## src/rtl/pc_seq_pkg.sv

```systemverilog
// Shared types and constants for the fetch-side program counter sequencer.
// Holds the FSM state encoding, default vectors and the sequential PC step.
// Imported by pc_next_sel and pc_sequencer.
package pc_seq_pkg;

  typedef enum logic [1:0] {
    ST_BOOT  = 2'd0,
    ST_FETCH = 2'd1,
    ST_HOLD  = 2'd2,
    ST_HALT  = 2'd3
  } state_e;

  localparam logic [31:0] DEF_RESET_VECTOR = 32'h0000_0000;
  localparam logic [31:0] DEF_EXC_VECTOR   = 32'h8000_0180;
  localparam logic [31:0] PC_INCR          = 32'd4;

  // A fetch address is legal only when it is word aligned.
  function automatic logic is_word_aligned(input logic [31:0] addr);
    return (addr[1:0] == 2'b00);
  endfunction

endpackage

```

## src/rtl/pc_next_sel.sv

```systemverilog
// Redirect resolution: picks exception over branch redirect and checks alignment.
// Purely combinational, zero latency.
// No handshake; the caller decides when a take is allowed to act.
module pc_next_sel
  import pc_seq_pkg::*;
#(
  parameter logic [31:0] EXC_VECTOR = DEF_EXC_VECTOR
) (
  input  logic        exc_valid_i,
  input  logic        redirect_valid_i,
  input  logic [31:0] redirect_target_i,
  output logic        take_o,
  output logic [31:0] target_o,
  output logic        misaligned_o
);

  // Exception wins; a misaligned redirect falls back to the exception vector.
  always_comb begin
    take_o       = exc_valid_i | redirect_valid_i;
    target_o     = EXC_VECTOR;
    misaligned_o = 1'b0;
    if (!exc_valid_i && redirect_valid_i) begin
      if (is_word_aligned(redirect_target_i)) begin
        target_o = redirect_target_i;
      end else begin
        misaligned_o = 1'b1;
      end
    end
  end

endmodule

```

## src/rtl/pc_sequencer.sv

```systemverilog
// Owns the PC, fetches one word at a time over req/ack and buffers it for decode.
// One instruction per >=2 cycles; redirect lands on imem_addr the next cycle unless a fetch is outstanding.
// Decode stalls hold the buffered word; redirects during a fetch are parked until its ack.
module pc_sequencer
  import pc_seq_pkg::*;
#(
  parameter logic [31:0] RESET_VECTOR = DEF_RESET_VECTOR,
  parameter logic [31:0] EXC_VECTOR   = DEF_EXC_VECTOR
) (
  input  logic        clk_i,
  input  logic        reset_ni,
  output logic        imem_req_o,
  output logic [31:0] imem_addr_o,
  input  logic        imem_ack_i,
  input  logic [31:0] imem_rdata_i,
  output logic        if_valid_o,
  output logic [31:0] if_instr_o,
  output logic [31:0] if_pc_o,
  input  logic        if_ready_i,
  input  logic        redirect_valid_i,
  input  logic [31:0] redirect_target_i,
  input  logic        exc_valid_i,
  input  logic        halt_i,
  output logic        addr_err_o
);

  state_e      state_q, state_d;
  logic [31:0] pc_q, pc_d;
  logic        pend_q, pend_d;
  logic [31:0] pend_target_q, pend_target_d;
  logic        if_valid_q, if_valid_d;
  logic [31:0] if_instr_q, if_instr_d;
  logic [31:0] if_pc_q, if_pc_d;
  logic        addr_err_q, addr_err_d;

  logic        sel_take;
  logic [31:0] sel_target;
  logic        sel_misaligned;

  pc_next_sel #(
    .EXC_VECTOR(EXC_VECTOR)
  ) u_next_sel (
    .exc_valid_i      (exc_valid_i),
    .redirect_valid_i (redirect_valid_i),
    .redirect_target_i(redirect_target_i),
    .take_o           (sel_take),
    .target_o         (sel_target),
    .misaligned_o     (sel_misaligned)
  );

  // Next-state logic: fetch sequencing, redirect handling and the decode buffer.
  always_comb begin
    state_d       = state_q;
    pc_d          = pc_q;
    pend_d        = pend_q;
    pend_target_d = pend_target_q;
    if_valid_d    = if_valid_q;
    if_instr_d    = if_instr_q;
    if_pc_d       = if_pc_q;
    // Redirects are ignored in HALT, so no error is flagged there either.
    addr_err_d    = sel_misaligned && (state_q != ST_HALT);

    unique case (state_q)
      ST_BOOT: begin
        if (sel_take) pc_d = sel_target;
        state_d = ST_FETCH;
      end

      ST_FETCH: begin
        if (imem_ack_i) begin
          pend_d = 1'b0;
          if (sel_take) begin
            // Data belongs to the old path; refetch from the new target.
            pc_d = sel_target;
          end else if (pend_q) begin
            pc_d = pend_target_q;
          end else begin
            if_instr_d = imem_rdata_i;
            if_pc_d    = pc_q;
            if_valid_d = 1'b1;
            pc_d       = pc_q + PC_INCR;
            state_d    = ST_HOLD;
          end
        end else if (sel_take) begin
          // Address must stay stable until ack, so park the target (last wins).
          pend_d        = 1'b1;
          pend_target_d = sel_target;
        end
      end

      ST_HOLD: begin
        if (sel_take) begin
          // Squash takes precedence over both acceptance and halt.
          if_valid_d = 1'b0;
          pc_d       = sel_target;
          state_d    = ST_FETCH;
        end else if (if_ready_i) begin
          if_valid_d = 1'b0;
          state_d    = halt_i ? ST_HALT : ST_FETCH;
        end
      end

      ST_HALT: begin
        if (exc_valid_i) begin
          pc_d    = EXC_VECTOR;
          state_d = ST_FETCH;
        end
      end

      default: state_d = ST_BOOT;
    endcase
  end

  // State registers; reset abandons any outstanding fetch.
  always_ff @(posedge clk_i or negedge reset_ni) begin
    if (!reset_ni) begin
      state_q       <= ST_BOOT;
      pc_q          <= RESET_VECTOR;
      pend_q        <= 1'b0;
      pend_target_q <= 32'h0;
      if_valid_q    <= 1'b0;
      if_instr_q    <= 32'h0;
      if_pc_q       <= 32'h0;
      addr_err_q    <= 1'b0;
    end else begin
      state_q       <= state_d;
      pc_q          <= pc_d;
      pend_q        <= pend_d;
      pend_target_q <= pend_target_d;
      if_valid_q    <= if_valid_d;
      if_instr_q    <= if_instr_d;
      if_pc_q       <= if_pc_d;
      addr_err_q    <= addr_err_d;
    end
  end

  assign imem_req_o  = (state_q == ST_FETCH);
  assign imem_addr_o = pc_q;
  assign if_valid_o  = if_valid_q;
  assign if_instr_o  = if_instr_q;
  assign if_pc_o     = if_pc_q;
  assign addr_err_o  = addr_err_q;

endmodule

```

## config.mk

```make
export PLATFORM = ihp-sg13g2
export DESIGN_NAME = pc_sequencer
export DESIGN_NICKNAME = d
export VERILOG_FILES = /design/src/rtl/pc_seq_pkg.sv /design/src/rtl/pc_next_sel.sv /design/src/rtl/pc_sequencer.sv
export SDC_FILE = /design/constraint.sdc
export NUM_CORES = 1
export LEC_CHECK = 0
export ABC_CLOCK_PERIOD_IN_PS = 2900
export BUFFER_PORTS_ARGS = -buffer_cell sg13g2_buf_2
export CORE_UTILIZATION = 40
export CTS_CLUSTER_DIAMETER = 200
export DETAILED_ROUTE_END_ITERATION = 16
export GPL_TIMING_DRIVEN = 0
export PLACE_DENSITY = 0.63
export SYNTH_ARGS = -nofsm -noshare
export SYNTH_HDL_FRONTEND = slang
export SYNTH_SLANG_ARGS = --single-unit
```

## constraint.sdc

```tcl
create_clock -name clk_i -period 2.9 [get_ports clk_i]
set_input_delay 0.145 -clock clk_i [delete_from_list [all_inputs] [get_ports clk_i]]
set_output_delay 0.145 -clock clk_i [all_outputs]
set_load 0.02 [all_outputs]
```

==> flow_summary.ini, run 1 <==
[placed_design]
place.gp.congestion = 0.557
dpl.cell_count = 831
portBuffers = 165
pre_cts_ws_ns = 1.18
hpwl_um = 22900

[timing]
clock-skew-final_ns = 0.00492
final.setup.tns_ns = 0
drv_fanout = 1
period_needed_ns = 1.70
max_slew_margin_pct = 86.5
worst_slew_pin_slew_ns = 0.339
final_max_slew_viol_count = 0
fin_ws_ns = 1.20
post-route-period-util_pct = 58.7
setup_viol = 0
holdWs_ns = 0.0176
max_freq_mhz = 588
final-hold-violation-count = 0
rsz0062_at_grt = no

[clock_tree]
cts_max_level = 5
cts.sinks = 127
cts_resized = 0
cts_root_buf = buf_8
clk_pin_slew_ns = 0.03
cts_tree = done
insertion_delay_ns = 0.37
cts_made_buffers = 49
cts_buffer_depth = 3

[synth]
synth_area_um2 = 11400
postSynthCellCount = 605
yosysTopAreaCell = dfrbpq_1
ys_seq_area_share_pct = 54.7
ys_seq_elements = 127
synth.distinct_cells = 36
ys_warn_count = 1
synth.area.top_cells = dfrbpq_1, mux2_1, o21ai_1
synth_top_area_share_pct = 54.7
postSynthAreaPerCell_um2 = 18.8

[outcome]
run_status = finished, violations left
violations = fanout limit

[floorplan]
die_w_um = 204
die_h_um = 204
core_um2 = 27900
rows = 44
initial_core_util_pct = 40.7
io_pins = 170
nWellTaps = 0
die_area_um2 = 41500

[worst_setup_path]
cp-start-kind = register
cpPeakStageDelay_ns = 0.21
startpoint = state_q[1]$_DFFE_PN0P_
reg2reg_from = state_q[1]$_DFFE_PN0P_
cp_num_buf_inv = 4
critPathRequiredTime_ns = 3.12
path_cells = nand2b_2, nor3_1, buf_4, buf_1, buf_4, buf_1, and3_1, a22oi_1, o21ai_1
arrival_ns = 1.93
end_kind = register
cp_max_fo = 8
crit_family = buffers and inverters
worstSetupPathType = reg -> reg
crit_path_top_delay_cell = dfrbpq_1
r2r_slack_ns = 1.20

[route]
final_antenna_net_count = 0
drtPass1Iterations = 5
wl_metal3_um = 13600
totalWireLength_um = 30600
drc_errors = 0
drt_iter0_drc = 406
post_drt_wl_per_cell_um = 32.4
vias = 5951
wirelength_metal2_um = 15500
via_per_inst = 6.30
wl_metal4_um = 1380

[power]
peakVddDrop_mv = 4.86
p_leak_nw = 898
p_per_area_nw_per_um2 = 378

[worst_hold_path]
worstHoldStart = redirect_target_i[7]
hold_class = in -> reg

[global_route]
grt_max_degree = 17
antenna_found_initial = 0
grtUsageTotal_pct = 9.83
grt-ovfl-total = 0
grt_pass1_vias = 6204
grt_first_pass_wirelength_um = 46200

[finish]
syn_to_final_growth_pct = 39.4
utilization_pct = 56.7
drive_gt1_share_pct = 27.6
layoutNonFillerInstCount = 944
nNetsFinal = 1016
n_antenna_cell = 0

[job]
drv_cap = 0
## where the power goes
| group | internal (W) | switching (W) |
|---|---|---|
| sequential | 0.00274 | 0.000106 |
| combinational | 0.000389 | 0.000464 |
| clock | 0.00163 | 0.000657 |
| total | 0.00476 | 0.00123 |
## cells in the mapped netlist
library cell,number
a21o_1,6
a21oi_1,14
a221oi_1,17
a22oi_1,16
and2_1,11
and3_1,5
and4_1,5
and4_2,1
buf_1,24
buf_2,14
buf_4,13
buf_8,8
dfrbpq_1,127
inv_1,12
inv_2,1
mux2_1,59
mux2_2,1
nand2_1,87
nand2b_1,11
nand2b_2,1
nand3_1,16
nand3b_1,4
nand4_1,16
nor2_1,13
nor2_2,3
nor2b_1,2
nor3_1,18
nor3_2,1
nor4_1,7
nor4_2,4
o21ai_1,76
or2_1,4
or3_1,1
or4_1,4
tielo,1
xnor2_1,2
## cell usage in the layout (no fill, tap or decap), types with 6 or more instances in the layout
| cell type | n |
|---|---|
| buf_2 | 179 |
| dfrbpq_1 | 127 |
| nand2_1 | 87 |
| buf_1 | 82 |
| o21ai_1 | 76 |
| dlygate4sd3_1 | 63 |
| mux2_1 | 59 |
| buf_8 | 41 |
| nor3_1 | 18 |
| a221oi_1 | 17 |
| a22oi_1 | 16 |
| nand3_1 | 16 |
| nand4_1 | 16 |
| buf_16 | 16 |
| a21oi_1 | 14 |
| buf_4 | 13 |
| nor2_1 | 13 |
| inv_1 | 13 |
| nand2b_1 | 11 |
| and2_1 | 11 |
| nor4_1 | 7 |
| a21o_1 | 6 |
## sequential cells by signal, indices dropped and copies added, names as in the netlist
register	flops
if_instr_o	32
if_pc_o	30
imem_addr_o	30
pend_target_q	30
state_q	2
addr_err_o	1
if_valid_o	1
pend_q	1
## worst reg2reg max path, stage by stage (launching register included)
cell	delay [ns]
dfrbpq_1	0.21
nand2b_2	0.16
nor3_1	0.19
buf_4	0.16
buf_1	0.18
buf_4	0.16
buf_1	0.20
and3_1	0.17
a22oi_1	0.07
o21ai_1	0.07
## per-stage QoR
| stage | area, um^2 | power, W |
|---|---|---|
| after global routing | 15900 | 0.00616 |
| after global placement | 12900 | 0.00361 |
| after CTS | 15900 | 0.00599 |
| final | 15900 | 0.00599 |
| after floorplan | 11400 | 0.00325 |
| after detailed placement | 13300 | 0.00364 |
## final timing paths
| kind | endpoint | cells after the start |
|---|---|---|
| max in group asynchronous | pend_target_q[26]$_DFFE_PN0P_ | 5 |
| min | pend_target_q[7]$_DFFE_PN0P_ | 3 |
| max | imem_addr_o[25]$_DFFE_PN0P_ | 9 |
| max reg2reg | imem_addr_o[25]$_DFFE_PN0P_ | 9 |
| min in group asynchronous | if_instr_o[26]$_DFFE_PN0P_ | 3 |
| min reg2reg | if_pc_o[2]$_DFFE_PN0P_ | 2 |
## area by class of cell
class / count / area (um^2)
fill: 1422 / 12100
buffer: 59 / 679
sequential: 127 / 6220
inverter: 13 / 72.6
multi-input combinational: 405 / 4400
clock inverter: 1 / 5.44
clock buffer: 49 / 1500
timing repair buffer: 286 / 2950
tie: 4 / 29.0
## what timing repair did
action / in CTS / in global routing
hold buffers: 63 / 0
endpoints found under the hold margin: 62 / 0
setup buffers: 0 / 0
## metal layers
metal	part of all wire (%)	vias up	GRT usage, %
Metal5	0.24	-	0
Metal4	4.5	20	0.612
Metal3	44	197	15.4
Metal2	51	2794	24.4
Metal1	-	2940	-
## cell families after synthesis
family | share of synthesized area, %
mux | 9.59
flops | 54.7
compound gates | 11.5
simple gates | 17.3
other cells | 0.0638
buf+inv | 6.60
xor+xnor | 0.255
No activity file was read; power rests on OpenSTA's default activity.
==> inputs of run 2 (changes only) <==
- ABC_CLOCK_PERIOD_IN_PS: 2900 -> 1400
- PLACE_DENSITY: 0.63 -> 0.66
- clock period: 2.9 -> 1.4 ns (I/O delays scaled with it)
==> run 2 against run 1 <==
Effect of this change: the run ends with fanout limit, setup timing unresolved; critical path depth fell by 1; register-to-register slack lost 1.2 ns; flip-flop and latch count did not move; hold slack better by 0.053 ns; die area did not move; highest routed layer unchanged.
==> flow_summary.ini, run 2 (synthesis gave the netlist of run 1 again) <==
[outcome]
run_status = finished, violations left
violations = fanout limit, setup timing

[clock_tree]
insertion_delay_ns = 0.36
cts.sinks = 127
cts_buffer_depth = 3
cts_made_buffers = 49
clk_pin_slew_ns = 0.02
cts_root_buf = buf_8
cts_tree = done
cts_max_level = 5

[floorplan]
die_h_um = 204
nWellTaps = 0
io_pins = 170
core_um2 = 27900
die_area_um2 = 41500
rows = 44
die_w_um = 204
initial_core_util_pct = 40.7

[route]
final_antenna_net_count = 0
drt_iter0_drc = 420
drtPass1Iterations = 4
via_per_inst = 6.15
vias = 5975
drc_errors = 0
post_drt_wl_per_cell_um = 30.9
totalWireLength_um = 30000

[finish]
n_antenna_cell = 0
final_common_cell = buf_2
multi_input_area_um2 = 4470
largest_reg_flops = 32
syn_to_final_growth_pct = 44.9
utilization_pct = 59.0
layoutNonFillerInstCount = 971
seq_area_um2 = 6240
drive_gt1_share_pct = 31.9
fillers = 1395
design_area_um2 = 16500
nNetsFinal = 1043
final_cell_mix = buf_2, dfrbpq_1, nand2_1

[global_route]
antenna_found_initial = 0
grtUsageTotal_pct = 9.38
grt-ovfl-total = 0
grt_max_degree = 17
grt_first_pass_wirelength_um = 43900
grt_pass1_vias = 6018

[placed_design]
dpl.cell_count = 830
pre_cts_ws_ns = -0.300
portBuffers = 165
dpl_cell_area_um2 = 13300
place.gp.congestion = 0.546
hpwl_um = 22200

[timing]
period_needed_ns = 1.42
worst_slew_pin_slew_ns = 0.249
final-hold-violation-count = 0
fin_ws_ns = -0.0179
max_freq_mhz = 705
max_slew_margin_pct = 90.1
rsz0062_at_grt = yes
post-route-period-util_pct = 101
setup_viol = 1
final_max_slew_viol_count = 0
clock-skew-final_ns = 0.00445
drv_fanout = 1

[worst_setup_path]
critPathRequiredTime_ns = 1.64
arrival_ns = 1.66
cp_max_fo = 7
worstSetupPathType = reg -> reg
cp-start-kind = register
reg2reg_from = imem_addr_o[14]$_DFFE_PN0P_
end_kind = register
startpoint = imem_addr_o[14]$_DFFE_PN0P_

[power]
p_int_w = 0.00991
p_total_w = 0.0124
clkPwrFrac_pct = 38.0
p_per_area_nw_per_um2 = 753
power_frac_comb_pct = 14.7
seqPwrFrac_pct = 47.3
switchingPower_w = 0.00251
p_leak_nw = 871
peakVddDrop_mv = 11.9
switching_share_pct = 20.2

[worst_hold_path]
hold_class = in -> reg
worstHoldStart = redirect_valid_i

[job]
drv_cap = 0
## run 2: cell types whose count changed in the layout (fill, tap and decap cells not counted), sizes merged
cell / delta
buf: +20
dlygate4sd3: +7
## run 2: worst max-delay path, stage by stage (launching register included)
cell	delay [ns]
dfrbpq_2	0.19
buf_8	0.08
nand4_1	0.10
buf_2	0.11
buf_2	0.09
nor4_2	0.21
nand4_1	0.24
or4_1	0.23
nand4_1	0.05
## run 2: path summary, 6_finish.rpt
check | to | cells after the start | slack, ns
setup / recovery | imem_addr_o[30]$_DFFE_PN0P_ | 8 | -0.02
max in group asynchronous | if_pc_o[25]$_DFFE_PN0P_ | 5 | 0.56
hold reg to reg | if_pc_o[10]$_DFFE_PN0P_ | 2 | 0.28
hold / removal | state_q[0]$_DFFE_PN0P_ | 5 | 0.07
setup reg to reg | imem_addr_o[30]$_DFFE_PN0P_ | 8 | -0.02
min in group asynchronous | pend_target_q[31]$_DFFE_PN0P_ | 2 | 0.09
## run 2: cell type report
cell class / instances / area share, %
inverter: 13 / 0.473
buffer: 58 / 4.25
timing repair buffer: 314 / 21.0
tie: 4 / 0.176
multi-input combinational: 405 / 27.1
clock inverter: 1 / 0.0330
clock buffer: 49 / 9.12
sequential: 127 / 37.8
## run 2: what timing repair did
| action | CTS | global route |
|---|---|---|
| hold buffers | 70 | 0 |
| cloned | 0 | 0 |
| gates resized for setup | 41 | 38 |
| setup endpoints to repair | 66 | 59 |
| pin swaps | 7 | 23 |
| endpoints found under the hold margin | 84 | 0 |
| setup buffers | 10 | 12 |
## run 2: metrics by stage
stage / hold WS (ns) / setup TNS [ns]
floorplan: 0.149 / 0
global placement: 0.248 / -62.00
detailed placement: 0.252 / -8.91
CTS: 0.0597 / -0.00407
global route: 0.0785 / -0.110
finish: 0.0709 / -0.0179
## run 2: per-layer routing
layer | vias up | track usage [%] | wire, um
Metal1 | 3008 | - | -
Metal5 | - | 0 | 55
Metal2 | 2790 | 23.0 | 15000
Metal3 | 164 | 15.0 | 13800
Metal4 | 13 | 0.419 | 1140
## run 2: power groups by stage
stage / clock network, W / logic, W / registers [W]
6_report: 0.00472 / 0.00182 / 0.00588
5_1_grt: 0.00492 / 0.00195 / 0.00592
4_1_cts: 0.00475 / 0.00179 / 0.00587
3_5_place_dp: 0 / 0.00164 / 0.00590
3_3_place_gp: 0 / 0.00159 / 0.00589
2_1_floorplan: 0 / 0.000569 / 0.00617
==> inputs of run 3 (changes only) <==
- SETUP_SLACK_MARGIN: not set -> 0.1
==> run 3 against run 2 <==
Effect of this change: the flow finishes with violations (fanout limit); sequential share of layout area is 1.3 points lower; cell area is 3.7% higher; register-to-register slack improved by 0.09 ns; routed wire length rose by 5.4%; global-route usage up 0.46 points; non-clock buffer count rose by 31; flip-flop and latch count unchanged; cell count up 3.2%; combinational power rose by 5%; critical path depth rose by 1.
==> flow_summary.ini, run 3 (synthesis gave the netlist of run 1 again) <==
[timing]
max_freq_mhz = 755
holdWs_ns = 0.0764
clock-skew-final_ns = 0.00516
final-hold-violation-count = 0
setup_viol = 0
fin_ws_ns = 0.0756
post-route-period-util_pct = 94.6
max_slew_margin_pct = 89.5
rsz0062_at_grt = yes
worst_slew_pin_slew_ns = 0.263
period_needed_ns = 1.32
final_max_slew_viol_count = 0
drv_fanout = 1

[floorplan]
nWellTaps = 0
initial_core_util_pct = 40.7
die_h_um = 204
io_pins = 170
die_area_um2 = 41500
rows = 44
die_w_um = 204
core_um2 = 27900

[worst_setup_path]
cp_max_fo = 7
critPathRequiredTime_ns = 1.65
arrival_ns = 1.58
cp-start-kind = register
end_kind = register
worstSetupPathType = reg -> reg

[clock_tree]
insertion_delay_ns = 0.37
cts_made_buffers = 49
cts_buffer_depth = 3
cts_root_buf = buf_8
cts.sinks = 127
cts_max_level = 5
clk_pin_slew_ns = 0.03
cts_tree = done

[global_route]
grt_first_pass_wirelength_um = 46000
grt-ovfl-total = 0
grtUsageTotal_pct = 9.83
grt_pass1_vias = 6305
grt_max_degree = 17
antenna_found_initial = 0

[finish]
multi_input_area_um2 = 4490
drive_gt1_share_pct = 33.2
fillers = 1354
layoutNonFillerInstCount = 1002
seq_area_um2 = 6240
syn_to_final_growth_pct = 50.2
largest_reg_flops = 32
final_cell_mix = buf_2, dfrbpq_1, buf_1
design_area_um2 = 17100
n_antenna_cell = 0
final_common_cell = buf_2
nNetsFinal = 1074

[route]
via_per_inst = 6.21
final_antenna_net_count = 0
drc_errors = 0
totalWireLength_um = 31600
post_drt_wl_per_cell_um = 31.5
drtPass1Iterations = 5
vias = 6219
drt_iter0_drc = 447

[power]
p_leak_nw = 849
peakVddDrop_mv = 11.4
p_per_area_nw_per_um2 = 737

[outcome]
violations = fanout limit
run_status = finished, violations left

[placed_design]
pre_cts_ws_ns = -0.299
portBuffers = 165
dpl_cell_area_um2 = 13300
place.gp.congestion = 0.548
hpwl_um = 22100
dpl.cell_count = 831

[job]
drv_cap = 0

[worst_hold_path]
hold_class = in -> reg
[run 3: cell types whose count changed in the layout (fill, tap and decap cells not counted), moves of 3 or more]
cell,delta
dfrbpq_1,-3
buf_2,+5
buf_4,-8
buf_8,+18
buf_16,+3
buf_1,+13
dfrbpq_2,+3
[run 3: critical path, stage by stage (launching register included)]
cell and delay (ns):
dfrbpq_2 0.19, buf_8 0.07, nand4_1 0.11, buf_2 0.12, buf_8 0.08, buf_16 0.07, nor4_2 0.18, and2_2 0.18
and4_1 0.17, nor3_1 0.04
[run 3: timing repair]
item	4_1_cts	5_1_grt
pin swaps	22	26
endpoints found under the setup margin	87	90
endpoints found under the hold margin	86	0
resized for setup	84	44
setup buffers	21	30
cloned	0	0
hold buffers	70	0
[run 3: final cells by class]
type,instances,share of cell area (%)
Sequential cell,127,36.5
Multi-Input combinational cell,405,26.3
Timing Repair Buffer,344,22.8
Clock buffer,49,8.80
Buffer,59,4.99
Inverter,13,0.435
Tie cell,4,0.170
Clock inverter,1,0.0319
[run 3: routing by layer]
metal   vias up  routed length, um  GRT usage, %
Metal2     2933              15700          24.0
Metal3      230              14500          16.0
Metal1     3049                  -             -
Metal5        -                 24             0
Metal4        7               1290         0.129
[run 3: power breakdown]
group          internal (W)  switching [W]  total, W
combinational      0.000928       0.000987   0.00192
sequential          0.00567       0.000223   0.00590
clock               0.00338        0.00141   0.00479
[run 3: stage by stage]
step                      power, W  setup TNS (ns)  utilization [%]
final                       0.0126               0             61.2
after global placement     0.00748          -60.77             46.1
after CTS                   0.0125               0             59.3
after detailed placement   0.00753           -9.24             47.7
after global routing        0.0130         -0.0415             61.2
after floorplan            0.00674               0                -
[run 3: path summary, 6_finish.rpt]
kind	from	to	slack, ns	cells past startpoint
setup reg to reg	imem_addr_o[2]$_DFFE_PN0P_	imem_addr_o[31]$_DFFE_PN0P_	0.08	9
hold reg to reg	if_pc_o[17]$_DFFE_PN0P_	if_pc_o[17]$_DFFE_PN0P_	0.28	2
hold / removal	exc_valid_i	state_q[0]$_DFFE_PN0P_	0.08	4
setup / recovery	imem_addr_o[2]$_DFFE_PN0P_	imem_addr_o[31]$_DFFE_PN0P_	0.08	9
min in group asynchronous	reset_ni	imem_addr_o[17]$_DFFE_PN0P_	0.24	3
max in group asynchronous	reset_ni	if_instr_o[3]$_DFFE_PN0P_	0.57	5
